$ cat config.mk
export PLATFORM = ihp-sg13g2
export DESIGN_NAME = wishbone_classic_master
export DESIGN_NICKNAME = d
export VERILOG_FILES = /design/src/rtl/wishbone_master_pkg.sv /design/src/rtl/wb_master_timeout.sv /design/src/rtl/wishbone_classic_master.sv
export SDC_FILE = /design/constraint.sdc
export NUM_CORES = 1
export LEC_CHECK = 0
export ABC_AREA = 1
export BUFFER_PORTS_ARGS = -buffer_cell sg13g2_buf_2
export CAP_MARGIN = 0
export CORE_MARGIN = 25
export CORE_UTILIZATION = 49
export DETAILED_ROUTE_END_ITERATION = 10
export PLACE_DENSITY = 0.91
export SYNTH_ARGS = -nofsm -noshare
export SYNTH_HDL_FRONTEND = slang
export SYNTH_SLANG_ARGS = --single-unit
$ cat constraint.sdc
create_clock -name clk -period 1.2 [get_ports clk]
set_clock_uncertainty 0.05 [all_clocks]
set_input_delay 0.06 -clock clk [delete_from_list [all_inputs] [get_ports clk]]
set_output_delay 0.06 -clock clk [all_outputs]
set_load 0.05 [all_outputs]
$ cat src/rtl/wishbone_master_pkg.sv
// Purpose     : shared types and constants for the Wishbone initiators.
// Latency     : n/a (declarations only).
// Backpressure: n/a.
// Contents: FSM state encoding, default timeout length, response codes.
package wishbone_master_pkg;

  // Classic master FSM states.
  typedef enum logic [1:0] {
    IDLE = 2'd0,
    BUS  = 2'd1,
    RESP = 2'd2
  } wb_state_e;

  // Default number of BUS cycles before an unanswered cycle is aborted.
  localparam int unsigned WB_TIMEOUT_CYCLES_DEFAULT = 255;

  // Response classification, shared with a future pipelined master.
  localparam logic [1:0] WB_RSP_OK      = 2'd0;
  localparam logic [1:0] WB_RSP_BUS_ERR = 2'd1;
  localparam logic [1:0] WB_RSP_TIMEOUT = 2'd2;

endpackage

$ cat src/rtl/wb_master_timeout.sv
// Purpose     : cycle counter that flags an unanswered Wishbone bus cycle.
// Latency     : expired is combinational from the registered count.
// Backpressure: none; counts whenever en is high, clr has priority.
// Ports: clk, rstn (sync, active-low), clr (restart count), en (count this
//        cycle), expired (high on the cycle whose edge would reach LIMIT).
module wb_master_timeout
  import wishbone_master_pkg::*;
#(
  parameter int unsigned LIMIT = WB_TIMEOUT_CYCLES_DEFAULT
) (
  input  logic clk,
  input  logic rstn,
  input  logic clr,
  input  logic en,
  output logic expired
);

  logic [15:0] count_q;

  always_ff @(posedge clk) begin
    if (!rstn) begin
      count_q <= '0;
    end else if (clr) begin
      count_q <= '0;
    end else if (en) begin
      count_q <= count_q + 16'd1;
    end
  end

  // Flag on the edge that would bring the count to LIMIT, so the cycle is
  // held for exactly LIMIT unanswered BUS cycles.
  assign expired = en && (count_q == 16'(LIMIT - 1));

endmodule

$ cat src/rtl/wishbone_classic_master.sv
// Purpose     : turns one valid/ready command into one Wishbone classic cycle.
// Latency     : bus visible 1 cycle after accept; rsp_valid >= 2 cycles after accept.
// Backpressure: one transfer in flight; rsp held until rsp_ready, cmd_ready low meanwhile.
// Ports: clk/rstn (sync active-low); cmd_* request channel; rsp_* response
//        channel; m_wb_* Wishbone classic initiator port.
// Option: define WB_MASTER_TIMEOUT_EN to abort cycles unanswered for
//         TIMEOUT_CYCLES bus cycles (reported as rsp_err).
module wishbone_classic_master
  import wishbone_master_pkg::*;
#(
  parameter int unsigned ADDRESS_WIDTH  = 16,
  parameter int unsigned BUS_WIDTH      = 4,
  parameter int unsigned TIMEOUT_CYCLES = WB_TIMEOUT_CYCLES_DEFAULT
) (
  input  logic                     clk,
  input  logic                     rstn,
  input  logic                     cmd_valid,
  output logic                     cmd_ready,
  input  logic                     cmd_we,
  input  logic [ADDRESS_WIDTH-1:0] cmd_addr,
  input  logic [BUS_WIDTH*8-1:0]   cmd_wdata,
  input  logic [BUS_WIDTH-1:0]     cmd_sel,
  output logic                     rsp_valid,
  input  logic                     rsp_ready,
  output logic [BUS_WIDTH*8-1:0]   rsp_rdata,
  output logic                     rsp_err,
  output logic                     m_wb_cyc,
  output logic                     m_wb_stb,
  output logic                     m_wb_we,
  output logic [ADDRESS_WIDTH-1:0] m_wb_addr,
  output logic [BUS_WIDTH*8-1:0]   m_wb_data_o,
  output logic [BUS_WIDTH-1:0]     m_wb_sel,
  input  logic                     m_wb_ack,
  input  logic [BUS_WIDTH*8-1:0]   m_wb_data_i,
  input  logic                     m_wb_err
);

  localparam int unsigned DW = BUS_WIDTH * 8;

  wb_state_e                state_q, state_d;
  logic                     cyc_q, cyc_d;
  logic                     stb_q, stb_d;
  logic                     we_q, we_d;
  logic [ADDRESS_WIDTH-1:0] addr_q, addr_d;
  logic [DW-1:0]            wdata_q, wdata_d;
  logic [BUS_WIDTH-1:0]     sel_q, sel_d;
  logic                     rsp_valid_q, rsp_valid_d;
  logic [DW-1:0]            rsp_rdata_q, rsp_rdata_d;
  logic                     rsp_err_q, rsp_err_d;
  logic                     accept;
  logic                     timeout_hit;

  assign cmd_ready = rstn && (state_q == IDLE);
  assign accept    = cmd_valid && cmd_ready;

`ifdef WB_MASTER_TIMEOUT_EN
  logic timeout_en;

  // Ack/err on the expiry edge keeps the counter from flagging, so a
  // late answer wins over the abort.
  assign timeout_en = (state_q == BUS) && !m_wb_ack && !m_wb_err;

  wb_master_timeout #(
    .LIMIT (TIMEOUT_CYCLES)
  ) u_timeout (
    .clk     (clk),
    .rstn    (rstn),
    .clr     (accept),
    .en      (timeout_en),
    .expired (timeout_hit)
  );
`else
  assign timeout_hit = 1'b0;
`endif

  always_comb begin
    state_d     = state_q;
    cyc_d       = cyc_q;
    stb_d       = stb_q;
    we_d        = we_q;
    addr_d      = addr_q;
    wdata_d     = wdata_q;
    sel_d       = sel_q;
    rsp_valid_d = rsp_valid_q;
    rsp_rdata_d = rsp_rdata_q;
    rsp_err_d   = rsp_err_q;

    unique case (state_q)
      IDLE: begin
        if (accept) begin
          state_d = BUS;
          cyc_d   = 1'b1;
          stb_d   = 1'b1;
          we_d    = cmd_we;
          addr_d  = cmd_addr;
          wdata_d = cmd_wdata;
          sel_d   = cmd_sel;
        end
      end
      BUS: begin
        if (m_wb_ack || m_wb_err) begin
          state_d     = RESP;
          cyc_d       = 1'b0;
          stb_d       = 1'b0;
          we_d        = 1'b0;
          rsp_valid_d = 1'b1;
          // err dominates ack; only clean reads return data.
          rsp_err_d   = m_wb_err;
          rsp_rdata_d = (!we_q && !m_wb_err) ? m_wb_data_i : '0;
        end else if (timeout_hit) begin
          state_d     = RESP;
          cyc_d       = 1'b0;
          stb_d       = 1'b0;
          we_d        = 1'b0;
          rsp_valid_d = 1'b1;
          rsp_err_d   = 1'b1;
          rsp_rdata_d = '0;
        end
      end
      RESP: begin
        if (rsp_ready) begin
          state_d     = IDLE;
          rsp_valid_d = 1'b0;
        end
      end
      default: begin
        state_d = IDLE;
      end
    endcase
  end

  always_ff @(posedge clk) begin
    if (!rstn) begin
      state_q     <= IDLE;
      cyc_q       <= 1'b0;
      stb_q       <= 1'b0;
      we_q        <= 1'b0;
      addr_q      <= '0;
      wdata_q     <= '0;
      sel_q       <= '0;
      rsp_valid_q <= 1'b0;
      rsp_rdata_q <= '0;
      rsp_err_q   <= 1'b0;
    end else begin
      state_q     <= state_d;
      cyc_q       <= cyc_d;
      stb_q       <= stb_d;
      we_q        <= we_d;
      addr_q      <= addr_d;
      wdata_q     <= wdata_d;
      sel_q       <= sel_d;
      rsp_valid_q <= rsp_valid_d;
      rsp_rdata_q <= rsp_rdata_d;
      rsp_err_q   <= rsp_err_d;
    end
  end

  assign m_wb_cyc    = cyc_q;
  assign m_wb_stb    = stb_q;
  assign m_wb_we     = we_q;
  assign m_wb_addr   = addr_q;
  assign m_wb_data_o = wdata_q;
  assign m_wb_sel    = sel_q;
  assign rsp_valid   = rsp_valid_q;
  assign rsp_rdata   = rsp_rdata_q;
  assign rsp_err     = rsp_err_q;

endmodule

==> results of run 1 <==
==> cell usage in the layout, fill, tap and decap left out <==
cell type,synthesis,final
sg13g2_dfrbpq_2,0,1
sg13g2_inv_2,2,2
sg13g2_nor3_2,2,2
sg13g2_a21oi_1,36,36
sg13g2_tiehi,1,90
sg13g2_nand3_1,88,88
sg13g2_buf_8,1,16
sg13g2_nand2_1,39,39
sg13g2_dfrbpq_1,90,89
sg13g2_o21ai_1,54,54
sg13g2_buf_4,6,6
sg13g2_dlygate4sd3_1,0,90
sg13g2_inv_1,55,61
sg13g2_buf_1,21,38
sg13g2_buf_2,4,190
sg13g2_nand3b_1,1,1
sg13g2_nor2_1,4,4
==> worst min-delay path, stage by stage <==
cell,delay (ns)
sg13g2_buf_2,0.07
sg13g2_inv_1,0.03
sg13g2_o21ai_1,0.05
sg13g2_nand3_1,0.07
sg13g2_nand3_1,0.08
sg13g2_nand2_1,0.04
==> logic make-up after synthesis <==
family	Yosys count	synth area share (%)
other cells	1	0.104
flops	90	63.0
simple gates	134	16.5
buf+inv	89	8.76
compound gates	90	11.7
==> final cells by class <==
type / instances / area [um2] / area share [%]
tie cells: 90 / 653 / 5.77
repair buffers: 323 / 3540 / 31.3
flip-flops and latches: 90 / 4410 / 39.0
clock buffers: 17 / 392 / 3.46
clock inverters: 6 / 32.7 / 0.289
multi-input cells: 224 / 1970 / 17.4
inverters: 57 / 314 / 2.77
==> through the flow <==
step                hold WS [ns]  setup TNS [ns]  cells  instance area [um2]  util (%)
floorplan                  0.120               0    493                 7650         -
global placement           0.184               0    694                 9400      67.4
detailed placement         0.187               0    694                 9400      67.4
CTS                       0.0722               0    807                11300      81.0
global route              0.0824         -0.0162    807                11300      81.1
finish                    0.0766               0    807                11300      81.1
==> power breakdown <==
part / switching (mW) / internal (mW)
logic: 0.663 / 0.425
clock network: 0.766 / 1.02
registers: 0.0705 / 4.28
total: 1.50 / 5.72
==> state kept, by name (all words and copies together) (netlist names) <==
signal,count
m_wb_data_o,32
rsp_rdata,32
m_wb_addr,16
m_wb_sel,4
state_q,2
m_wb_stb,1
m_wb_we,1
rsp_err,1
rsp_valid,1
==> routing by layer <==
metal | GRT usage [%] | share of wire, % | wire length [um] | vias to the layer above
Metal1 | - | - | - | 2122
Metal2 | 30.4 | 55 | 12900 | 2061
Metal3 | 15.2 | 40 | 9350 | 215
Metal4 | 0.756 | 5.8 | 1370 | 0
Metal5 | 0 | 0 | 0 | -
==> final timing paths <==
check	endpoint	start	cells after the start	slack [ns]
max	rsp_rdata[22]	m_wb_err	9	0.07
min	m_wb_stb	cmd_valid	6	0.08
max reg2reg	rsp_rdata[4]	state_q[0]	6	0.07
min reg2reg	m_wb_addr[3]	m_wb_addr[3]	2	0.24
==> timing repair <==
action,4_1_cts,5_1_grt
endpoints found under the hold margin,89,0
resized for setup,0,8
setup endpoints to repair,0,28
setup buffers,0,0
hold buffers,90,0
==> metrics.txt, run 1 <==
status finished with violations; failing checks max-fanout violations; class of the most critical hold timing path input port to register; count of mapped cells out of synthesis 404; number of global-route vias before repair 4358; first-pass GRT wire length 34500 um; Total Die Area 28700 um2; layout cell share with drive strength beyond 1 26.9%; cell taking the most area after synthesis sg13g2_dfrbpq_1; syn_area_per_cell between 15 and 20 um2; final max-slew violation count 0; drc violations 0; number of H-tree levels 4; nets 894; Setup crit start kind input port; horizontal die dimension 170 um; via total after detailed routing around 4400; Buffers & Inverters on Critical Path 5; post-synthesis sequential element count 90; antenna diode instance count 0; TritonCTS clock tree built; Final WS setup 0.0673 ns; worst setup slack after placement 0.0730 ns; Crit path arrival time 1.27 ns; vias per std cell between 5 and 6; number of primary I/O pins 181; well-tap cell count 0; cell chosen for the clock root sg13g2_buf_4; VDD IR max 16.6 mV; area share of the leading cell type in the synthesized netlist 63.0%; clock-pin slew reported for the worst setup and hold paths after clock tree synthesis ~0.04 ns; Final Cycle Share a little over nine tenths; data required time at the worst endpoint approximately 1.3 ns; antenna violations before repair 0; Power Density 638 nW/um2; final global-route overflow total 0; Pleak approximately 270 nW; Netlist cell types 15; critical path class input port to register; worst-path cell chain dlygate4sd3_1, buf_2, nor2_1, nor3_2, buf_2, inv_2, buf_1, nand2_1, a21oi_1; final weighted congestion in routability-driven placement approximately 0.60; count of synthesis-stage warnings from yosys 1; Detail Route Antenna Nets 0; clock latency at the later pin of the worst-skew pair between 0.3 and 0.4 ns; count of endpoints failing setup in the final report 0; Die Y-Extent 170 um; RSZ-0062 raised after global routing yes; total of max-cap violations 0; Final Power 7.22 mW; Core ar. 13900 um2; cell family with most CP delay buffers and inverters; Post-Syn Area roughly 7000 um2; most frequently used cell type in the post-synthesis netlist sg13g2_dfrbpq_1; clock buffer count from CTS 17; crit-path max FO 8; Area contributors post-synth sg13g2_dfrbpq_1 (63%), sg13g2_nand3_1 (11%), sg13g2_o21ai_1 (7.0%), sg13g2_a21oi_1 (4.7%), sg13g2_inv_1 (4.3%); max incr delay on CP between 0.3 and 0.4 ns; CTS sink cnt 90; Final HPWL DP roughly 15000 um; predominant post-synthesis flop cell sg13g2_dfrbpq_1; initial core utilization 50.2%; post-route minimum period 1.13 ns; total routing resource utilization after global routing between 10 and 15%; share of synthesized area occupied by flip-flops and latches a little over three fifths; total wire length after detailed routing 23600 um; number of hold-slack violations in the final timing report 0; number of buffers between clock root and the deepest sink 2; Fill cells about 480; Critical Path End Type register; Detailed Route Iter0 Violations 370; count of buffers from port buffering 180; Most common cell on crit path sg13g2_buf_2; number of rows created at floorplan 31; maximum number of pins on one net before global-route repair 17; Highest Clock Rate 0.883 GHz; number of iterations in the first detailed-routing pass 4; layout overhead on the synthesized area 61.6%; measured slew at the worst slew-check pin 0.188 ns; slowest library cell on the worst path sg13g2_dlygate4sd3_1; max-fanout violation count 1; Routed wire per std cell 29.3 um; top cells by count, synth sg13g2_dfrbpq_1 (90), sg13g2_nand3_1 (88), sg13g2_inv_1 (55); slew margin rel. between 90 and 100%
Power figures use the tool's default switching activity.
==> inputs of run 2 (changes only) <==
--- a/config.mk
+++ b/config.mk
@@ -5,13 +5,12 @@
 export SDC_FILE = /design/constraint.sdc
 export NUM_CORES = 1
 export LEC_CHECK = 0
-export ABC_AREA = 1
 export BUFFER_PORTS_ARGS = -buffer_cell sg13g2_buf_2
 export CAP_MARGIN = 0
 export CORE_MARGIN = 25
-export CORE_UTILIZATION = 49
+export CORE_UTILIZATION = 54
 export DETAILED_ROUTE_END_ITERATION = 10
-export PLACE_DENSITY = 0.91
+export PLACE_DENSITY = 0.95
 export SYNTH_ARGS = -nofsm -noshare
 export SYNTH_HDL_FRONTEND = slang
 export SYNTH_SLANG_ARGS = --single-unit
==> constraint.sdc (replaced) <==
create_clock -name clk -period 1.5 [get_ports clk]
set_clock_uncertainty 0.05 [all_clocks]
set_input_delay 0.075 -clock clk [delete_from_list [all_inputs] [get_ports clk]]
set_output_delay 0.075 -clock clk [all_outputs]
set_load 0.05 [all_outputs]
==> run 2 against run 1 <==
  * The flow still finishes with violations (max-fanout violations)
  * Routed wire length is 7.9% higher
  * Worst hold slack worse by 0.044 ns
  * Clock power decreased by 21%
  * Register-to-register slack is essentially flat
  * First-iteration DRC count rose by 18%
  * Sequential power fell by 20%
  * Highest routed layer is now Metal5
==> metrics.txt, run 2 <==
layout cell share with drive strength beyond 1 26.1%; Area contributors post-synth sg13g2_dfrbpq_1 (58%), sg13g2_o21ai_1 (10%), sg13g2_nand3_1 (6.2%), sg13g2_nand2_1 (5.1%), sg13g2_nand4_1 (4.6%); Most common cell on crit path sg13g2_buf_1; Netlist cell types 24; horizontal die dimension 169 um; final weighted congestion in routability-driven placement a little under 0.6; final max-slew violation count 0; number of global-route vias before repair 4894; maximum number of pins on one net before global-route repair 17; worst setup slack after placement approximately 0.26 ns; most frequently used cell type in the post-synthesis netlist sg13g2_dfrbpq_1; number of hold-slack violations in the final timing report 0; status finished with violations; footprint of the multi-input gates roughly 2500 um2; Seq pwr share 59.6%; drc violations 0; failing checks max-fanout violations; total cell area at the placement stage between 9000 and 10000 um2; cell depth of the worst flop-to-flop path 6; Reg-to-Reg End rsp_rdata[14]; Pleak between 200 and 300 nW; share of synthesized area occupied by flip-flops and latches 57.6%; clock-pin slew reported for the worst setup and hold paths after clock tree synthesis 0.04 ns; data required time at the worst endpoint roughly 1.7 ns; first-pass GRT wire length 37400 um; cell chosen for the clock root sg13g2_buf_4; commonest cells after routing, fill and taps aside sg13g2_buf_2 (189), sg13g2_dlygate4sd3_1 (92), sg13g2_tiehi (90); critical path class register to register; Critical Path End rsp_rdata[14]; Final Power 5.83 mW; max-fanout violation count 1; worst-case hold slack 0.0324 ns; VDD IR max 8.70 mV; final instance count without filler cells between 800 and 900; measured slew at the worst slew-check pin 0.222 ns; cell family with most CP delay buffers and inverters; cell taking the most area after synthesis sg13g2_dfrbpq_1; max incr delay on CP around 0.4 ns; worst-path cell chain nor2b_2, buf_1, buf_1, nand4_1, dlygate4sd3_1, a21oi_1; count of buffers from port buffering 180; Core ar. between 10000 and 15000 um2; Final WS setup roughly 0.08 ns; Switch Pwr 1.24 mW; initial core utilization about 55%; RSZ-0062 raised after global routing no; Buffers & Inverters on Critical Path 3; final global-route overflow total 0; internal power summed over all cells 4.59 mW; Total Die Area 28600 um2; Detailed Route Iter0 Violations ~440; Routed wire per std cell between 30 and 40 um; clock buffer count from CTS 17; commonest non-fill, non-tap cell in the layout sg13g2_buf_2; Sum Neg Setup Slack 0 ns; area share of the leading cell type in the synthesized netlist approximately 58%; total of max-cap violations 0; syn_area_per_cell about 18 um2; post-synthesis sequential element count 90; count of endpoints failing setup in the final report 0; number of H-tree levels 4; number of cells on the critical path 6; layout overhead on the synthesized area 53.2%; Post-Syn Area 7650 um2; FF/Latch Area approximately 4400 um2; CP Launch Point state_q[0]; Critical Path End Type register; Final Cycle Share 94.7%; class of the most critical hold timing path input port to register; count of mapped cells out of synthesis about 420; final std cell area, no fill 11700 um2; clock latency at the later pin of the worst-skew pair 0.33 ns; fraction of power spent switching nets 21.3%; share of total power in the clock network 24.4%; predominant post-synthesis flop cell sg13g2_dfrbpq_1; slowest library cell on the worst path sg13g2_dlygate4sd3_1; post-route minimum period 1.42 ns; Gate power share 16.0%; Post-Route Utilization 84.4%; Fill cells between 400 and 500; Register-to-Register Setup Slack 0.08 ns; top cells by count, synth sg13g2_dfrbpq_1 (90), sg13g2_o21ai_1 (84), sg13g2_nand2_1 (54); Setup crit start kind register; TritonCTS clock tree built; Worst Hold Launch m_wb_ack; count of synthesis-stage warnings from yosys 1; total routing resource utilization after global routing 11.9%; antenna diode instance count 0; via total after detailed routing 5022; Crit path arrival time 1.58 ns; number of buffers between clock root and the deepest sink 2; number of iterations in the first detailed-routing pass 4; slew margin rel. between 90 and 100%; crit-path max FO 8; Final HPWL DP 16700 um; Detail Route Antenna Nets 0; startpoint of the worst-slack reg-to-reg timing path state_q[0]; Highest Clock Rate 0.704 GHz; number of rows created at floorplan 31; nets 915; number of primary I/O pins 181; vias per std cell approximately 6.1; total wire length after detailed routing 25500 um; Power Density approximately 500 nW/um2; well-tap cell count 0; placed instance count 710; antenna violations before repair 0; Die Y-Extent 169 um; CTS sink cnt 90
run 2: worst min-delay path by stage:
stage | to | slack [ns] | depth (start not counted)
floorplan | m_wb_addr[0] | 0.12 | 2
global placement | m_wb_addr[8] | 0.19 | 3
detailed placement | m_wb_data_o[14] | 0.19 | 3
CTS | rsp_rdata[14] | 0.001 | 4
global route | rsp_rdata[15] | 0.02 | 4
finish | rsp_rdata[18] | 0.03 | 4
run 2: repair_timing:
item / CTS / global route
hold endpoints to repair: 89 / 0
gates resized for setup: 0 / 4
hold buffers: 93 / 0
setup endpoints to repair: 0 / 1
setup buffers: 0 / 3
run 2: routing by layer:
metal / track usage [%] / wire length, um
Metal5: 0 / 11
Metal3: 16.6 / 10500
Metal2: 31.9 / 13200
Metal4: 0.806 / 1760
run 2: final cells by class:
cell class | count | area share [%]
repair buffers | 344 | 31.5
clock inverters | 6 | 0.279
inverters | 2 | 0.0929
flip-flops and latches | 90 | 37.6
tie cells | 90 | 5.57
clock buffers | 17 | 3.34
multi-input cells | 279 | 21.5
run 2: cells by family (layout without fill, tap and decap cells):
kind of cell / count (synthesis) / in the layout / synth area share [%]
buffers and inverters: 48 / 369 / 9.32
other: 1 / 90 / 0.0949
and+or+nand+nor: 156 / 156 / 18.2
AOI/OAI and AO/OA: 123 / 123 / 14.8
DFF: 90 / 90 / 57.6
run 2: power groups by stage:
stage	clock [mW]	sequential, mW	combinational [mW]
3_5_place_dp	0	3.50	0.735
5_1_grt	1.53	3.48	0.986
2_1_floorplan	0	3.71	0.294
6_report	1.42	3.48	0.932
4_1_cts	1.44	3.47	0.887
3_3_place_gp	0	3.50	0.714
run 2: worst reg2reg max path: stages, from the launching register on:
cell                  delay [ns]
sg13g2_dfrbpq_2             0.24
sg13g2_nor2b_2              0.16
sg13g2_buf_1                0.11
sg13g2_buf_1                0.13
sg13g2_nand4_1              0.12
sg13g2_dlygate4sd3_1        0.40
sg13g2_a21oi_1              0.08
==> inputs of run 3 (changes only) <==
--- a/config.mk
+++ b/config.mk
@@ -10,6 +10,7 @@
 export CORE_MARGIN = 25
 export CORE_UTILIZATION = 54
 export DETAILED_ROUTE_END_ITERATION = 10
+export GPL_ROUTABILITY_DRIVEN = 0
 export PLACE_DENSITY = 0.95
 export SYNTH_ARGS = -nofsm -noshare
 export SYNTH_HDL_FRONTEND = slang
==> constraint.sdc (replaced) <==
create_clock -name clk -period 1.5 [get_ports clk]
set_clock_uncertainty 0.05 [all_clocks]
set_input_delay 0.075 -clock clk [delete_from_list [all_inputs] [get_ports clk]]
set_output_delay 0.075 -clock clk [all_outputs]
set_load 0.01 [all_outputs]
==> run 3 against run 2 <==
  * The flow still finishes with violations (max-fanout violations)
  * Sequential share of layout area is essentially flat
  * Core utilization down 0.091 points
  * Largest cell class unchanged
  * Clock power barely moved
  * Worst hold slack worse by 0.014 ns
  * Critical path depth unchanged
  * Highest routed layer is now Metal4
  * Via count grew 1.0%
  * Routed wire length up 4.2%
  * Sequential power about the same
  * Critical endpoint is now rsp_rdata[13]
  * Non-clock buffer count fell by 1
  * Power shrank 3.4%
==> metrics.txt, run 3 (synthesized netlist as in run 2, its figures left out) <==
failing checks max-fanout violations; Die Y-Extent around 170 um; number of hold-slack violations in the final timing report 0; initial core utilization between 50% and 60%; Routed wire per std cell roughly 32 um; worst setup slack after placement 0.293 ns; clock buffer count from CTS 17; number of H-tree levels 4; TritonCTS clock tree built; Pleak 256 nW; antenna diode instance count 0; worst-path cell chain nor2b_2, buf_8, buf_1, nand4_1, dlygate4sd3_1, a21oi_1; layout cell share with drive strength beyond 1 26.0%; RSZ-0062 raised after global routing no; Highest Clock Rate around 0.7 GHz; Final Cycle Share 97.1%; final max-slew violation count 0; share of total power in the clock network 25.2%; number of primary I/O pins between 150 and 200; vias per std cell ~6.1; Register-to-Register Setup Slack 0.04 ns; Switch Pwr 1.05 mW; Seq pwr share between 60% and 70%; Sum Neg Setup Slack 0 ns; via total after detailed routing around 5000; clock-pin slew reported for the worst setup and hold paths after clock tree synthesis 0.04 ns; count of buffers from port buffering 180; Final WS setup 0.0431 ns; number of buffers between clock root and the deepest sink 2; nets 914; Detail Route Antenna Nets 0; maximum number of pins on one net before global-route repair 17; Power Density 481 nW/um2; crit-path max FO 8; first-pass GRT wire length a little under 40000 um; drc violations 0; total of max-cap violations 0; data required time at the worst endpoint 1.65 ns; number of iterations in the first detailed-routing pass 4; Gate power share roughly an eighth; clock latency at the later pin of the worst-skew pair 0.33 ns; cell family with most CP delay buffers and inverters; Final HPWL DP 16800 um; critical path class register to register; fraction of power spent switching nets 18.6%; cell chosen for the clock root sg13g2_buf_4; VDD IR max 7.58 mV; total wire length after detailed routing 26600 um; commonest cells after routing, fill and taps aside sg13g2_buf_2 (189), sg13g2_dlygate4sd3_1 (91), sg13g2_tiehi (90); Core ar. 13900 um2; status finished with violations; Setup crit start kind register; final global-route overflow total 0; max incr delay on CP 0.41 ns; class of the most critical hold timing path input port to register; CTS sink cnt 90; horizontal die dimension 169 um; number of rows created at floorplan 31; layout overhead on the synthesized area 53.1%; internal power summed over all cells 4.59 mW; antenna violations before repair 0; Buffers & Inverters on Critical Path 3; Detailed Route Iter0 Violations 603; Final Power 5.64 mW; slew margin rel. 90.8%; Crit path arrival time between 1.5 and 2 ns; commonest non-fill, non-tap cell in the layout sg13g2_buf_2; count of endpoints failing setup in the final report 0; Total Die Area 28600 um2; post-route minimum period 1.46 ns; measured slew at the worst slew-check pin ~0.23 ns; slowest library cell on the worst path sg13g2_dlygate4sd3_1; number of global-route vias before repair 4833; Critical Path End Type register; max-fanout violation count 1; well-tap cell count 0; total routing resource utilization after global routing 12.3%
## run 3: cell count changes in the layout (fill, tap and decap cells not counted)
cell | previous run | this run
sg13g2_buf_4 | 2 | 1
sg13g2_dlygate4sd3_1 | 92 | 91
sg13g2_nand2b_2 | 1 | 0
sg13g2_buf_8 | 17 | 18
sg13g2_nand2b_1 | 1 | 2
## run 3: timing repair
action	4_1_cts	5_1_grt
hold endpoints to repair	89	0
setup endpoints to repair	0	1
setup buffers	0	3
hold buffers	91	0
gates resized for setup	0	3
## run 3: power groups by stage
stage                     combinational [mW]  sequential, mW  clock [mW]
after CTS                              0.684            3.47        1.43
after floorplan                        0.286            3.52           0
final                                  0.739            3.48        1.42
after detailed placement               0.533            3.50           0
after global routing                   0.792            3.48        1.53
after global placement                 0.512            3.50           0
## run 3: worst paths after layout
kind	from	end	depth (start not counted)
min reg2reg	m_wb_data_o[5]	m_wb_data_o[5]	2
max	state_q[0]	rsp_rdata[13]	6
max reg2reg	state_q[0]	rsp_rdata[13]	6
min	m_wb_ack	rsp_err	4
## run 3: cell type report
cell class / instances / area [um2]
Clock buffer: 17 / 392
Clock inverter: 6 / 32.7
Fill cell: 414 / 2180
Inverter: 2 / 10.9
Multi-Input combinational cell: 279 / 2520
Sequential cell: 90 / 4410
Tie cell: 90 / 653
Timing Repair Buffer: 343 / 3690
## run 3: metal layers
metal	GRT usage [%]	up-vias	wire, um
Metal5	0	-	0
Metal4	0.569	0	2240
Metal3	17.1	374	10900
Metal2	33.6	2419	13500
Metal1	-	2280	-
## run 3: worst register-to-register path: stages (launching register included)
cell and delay [ns]:
sg13g2_dfrbpq_2 0.23, sg13g2_nor2b_2 0.18, sg13g2_buf_8 0.11, sg13g2_buf_1 0.11, sg13g2_nand4_1 0.13, sg13g2_dlygate4sd3_1 0.41
sg13g2_a21oi_1 0.09
## run 3: through the flow
| stage | cells | utilization [%] | hold WS (ns) | cell area, um2 |
|---|---|---|---|---|
| 2_1_floorplan | 507 | - | 0.124 | 8300 |
| 3_3_place_gp | 710 | 70.2 | 0.188 | 9760 |
| 3_5_place_dp | 710 | 70.2 | 0.193 | 9760 |
| 4_1_cts | 824 | 84.0 | 0.000801 | 11700 |
| 5_1_grt | 827 | 84.3 | 0.00719 | 11700 |
| 6_report | 827 | 84.3 | 0.0187 | 11700 |
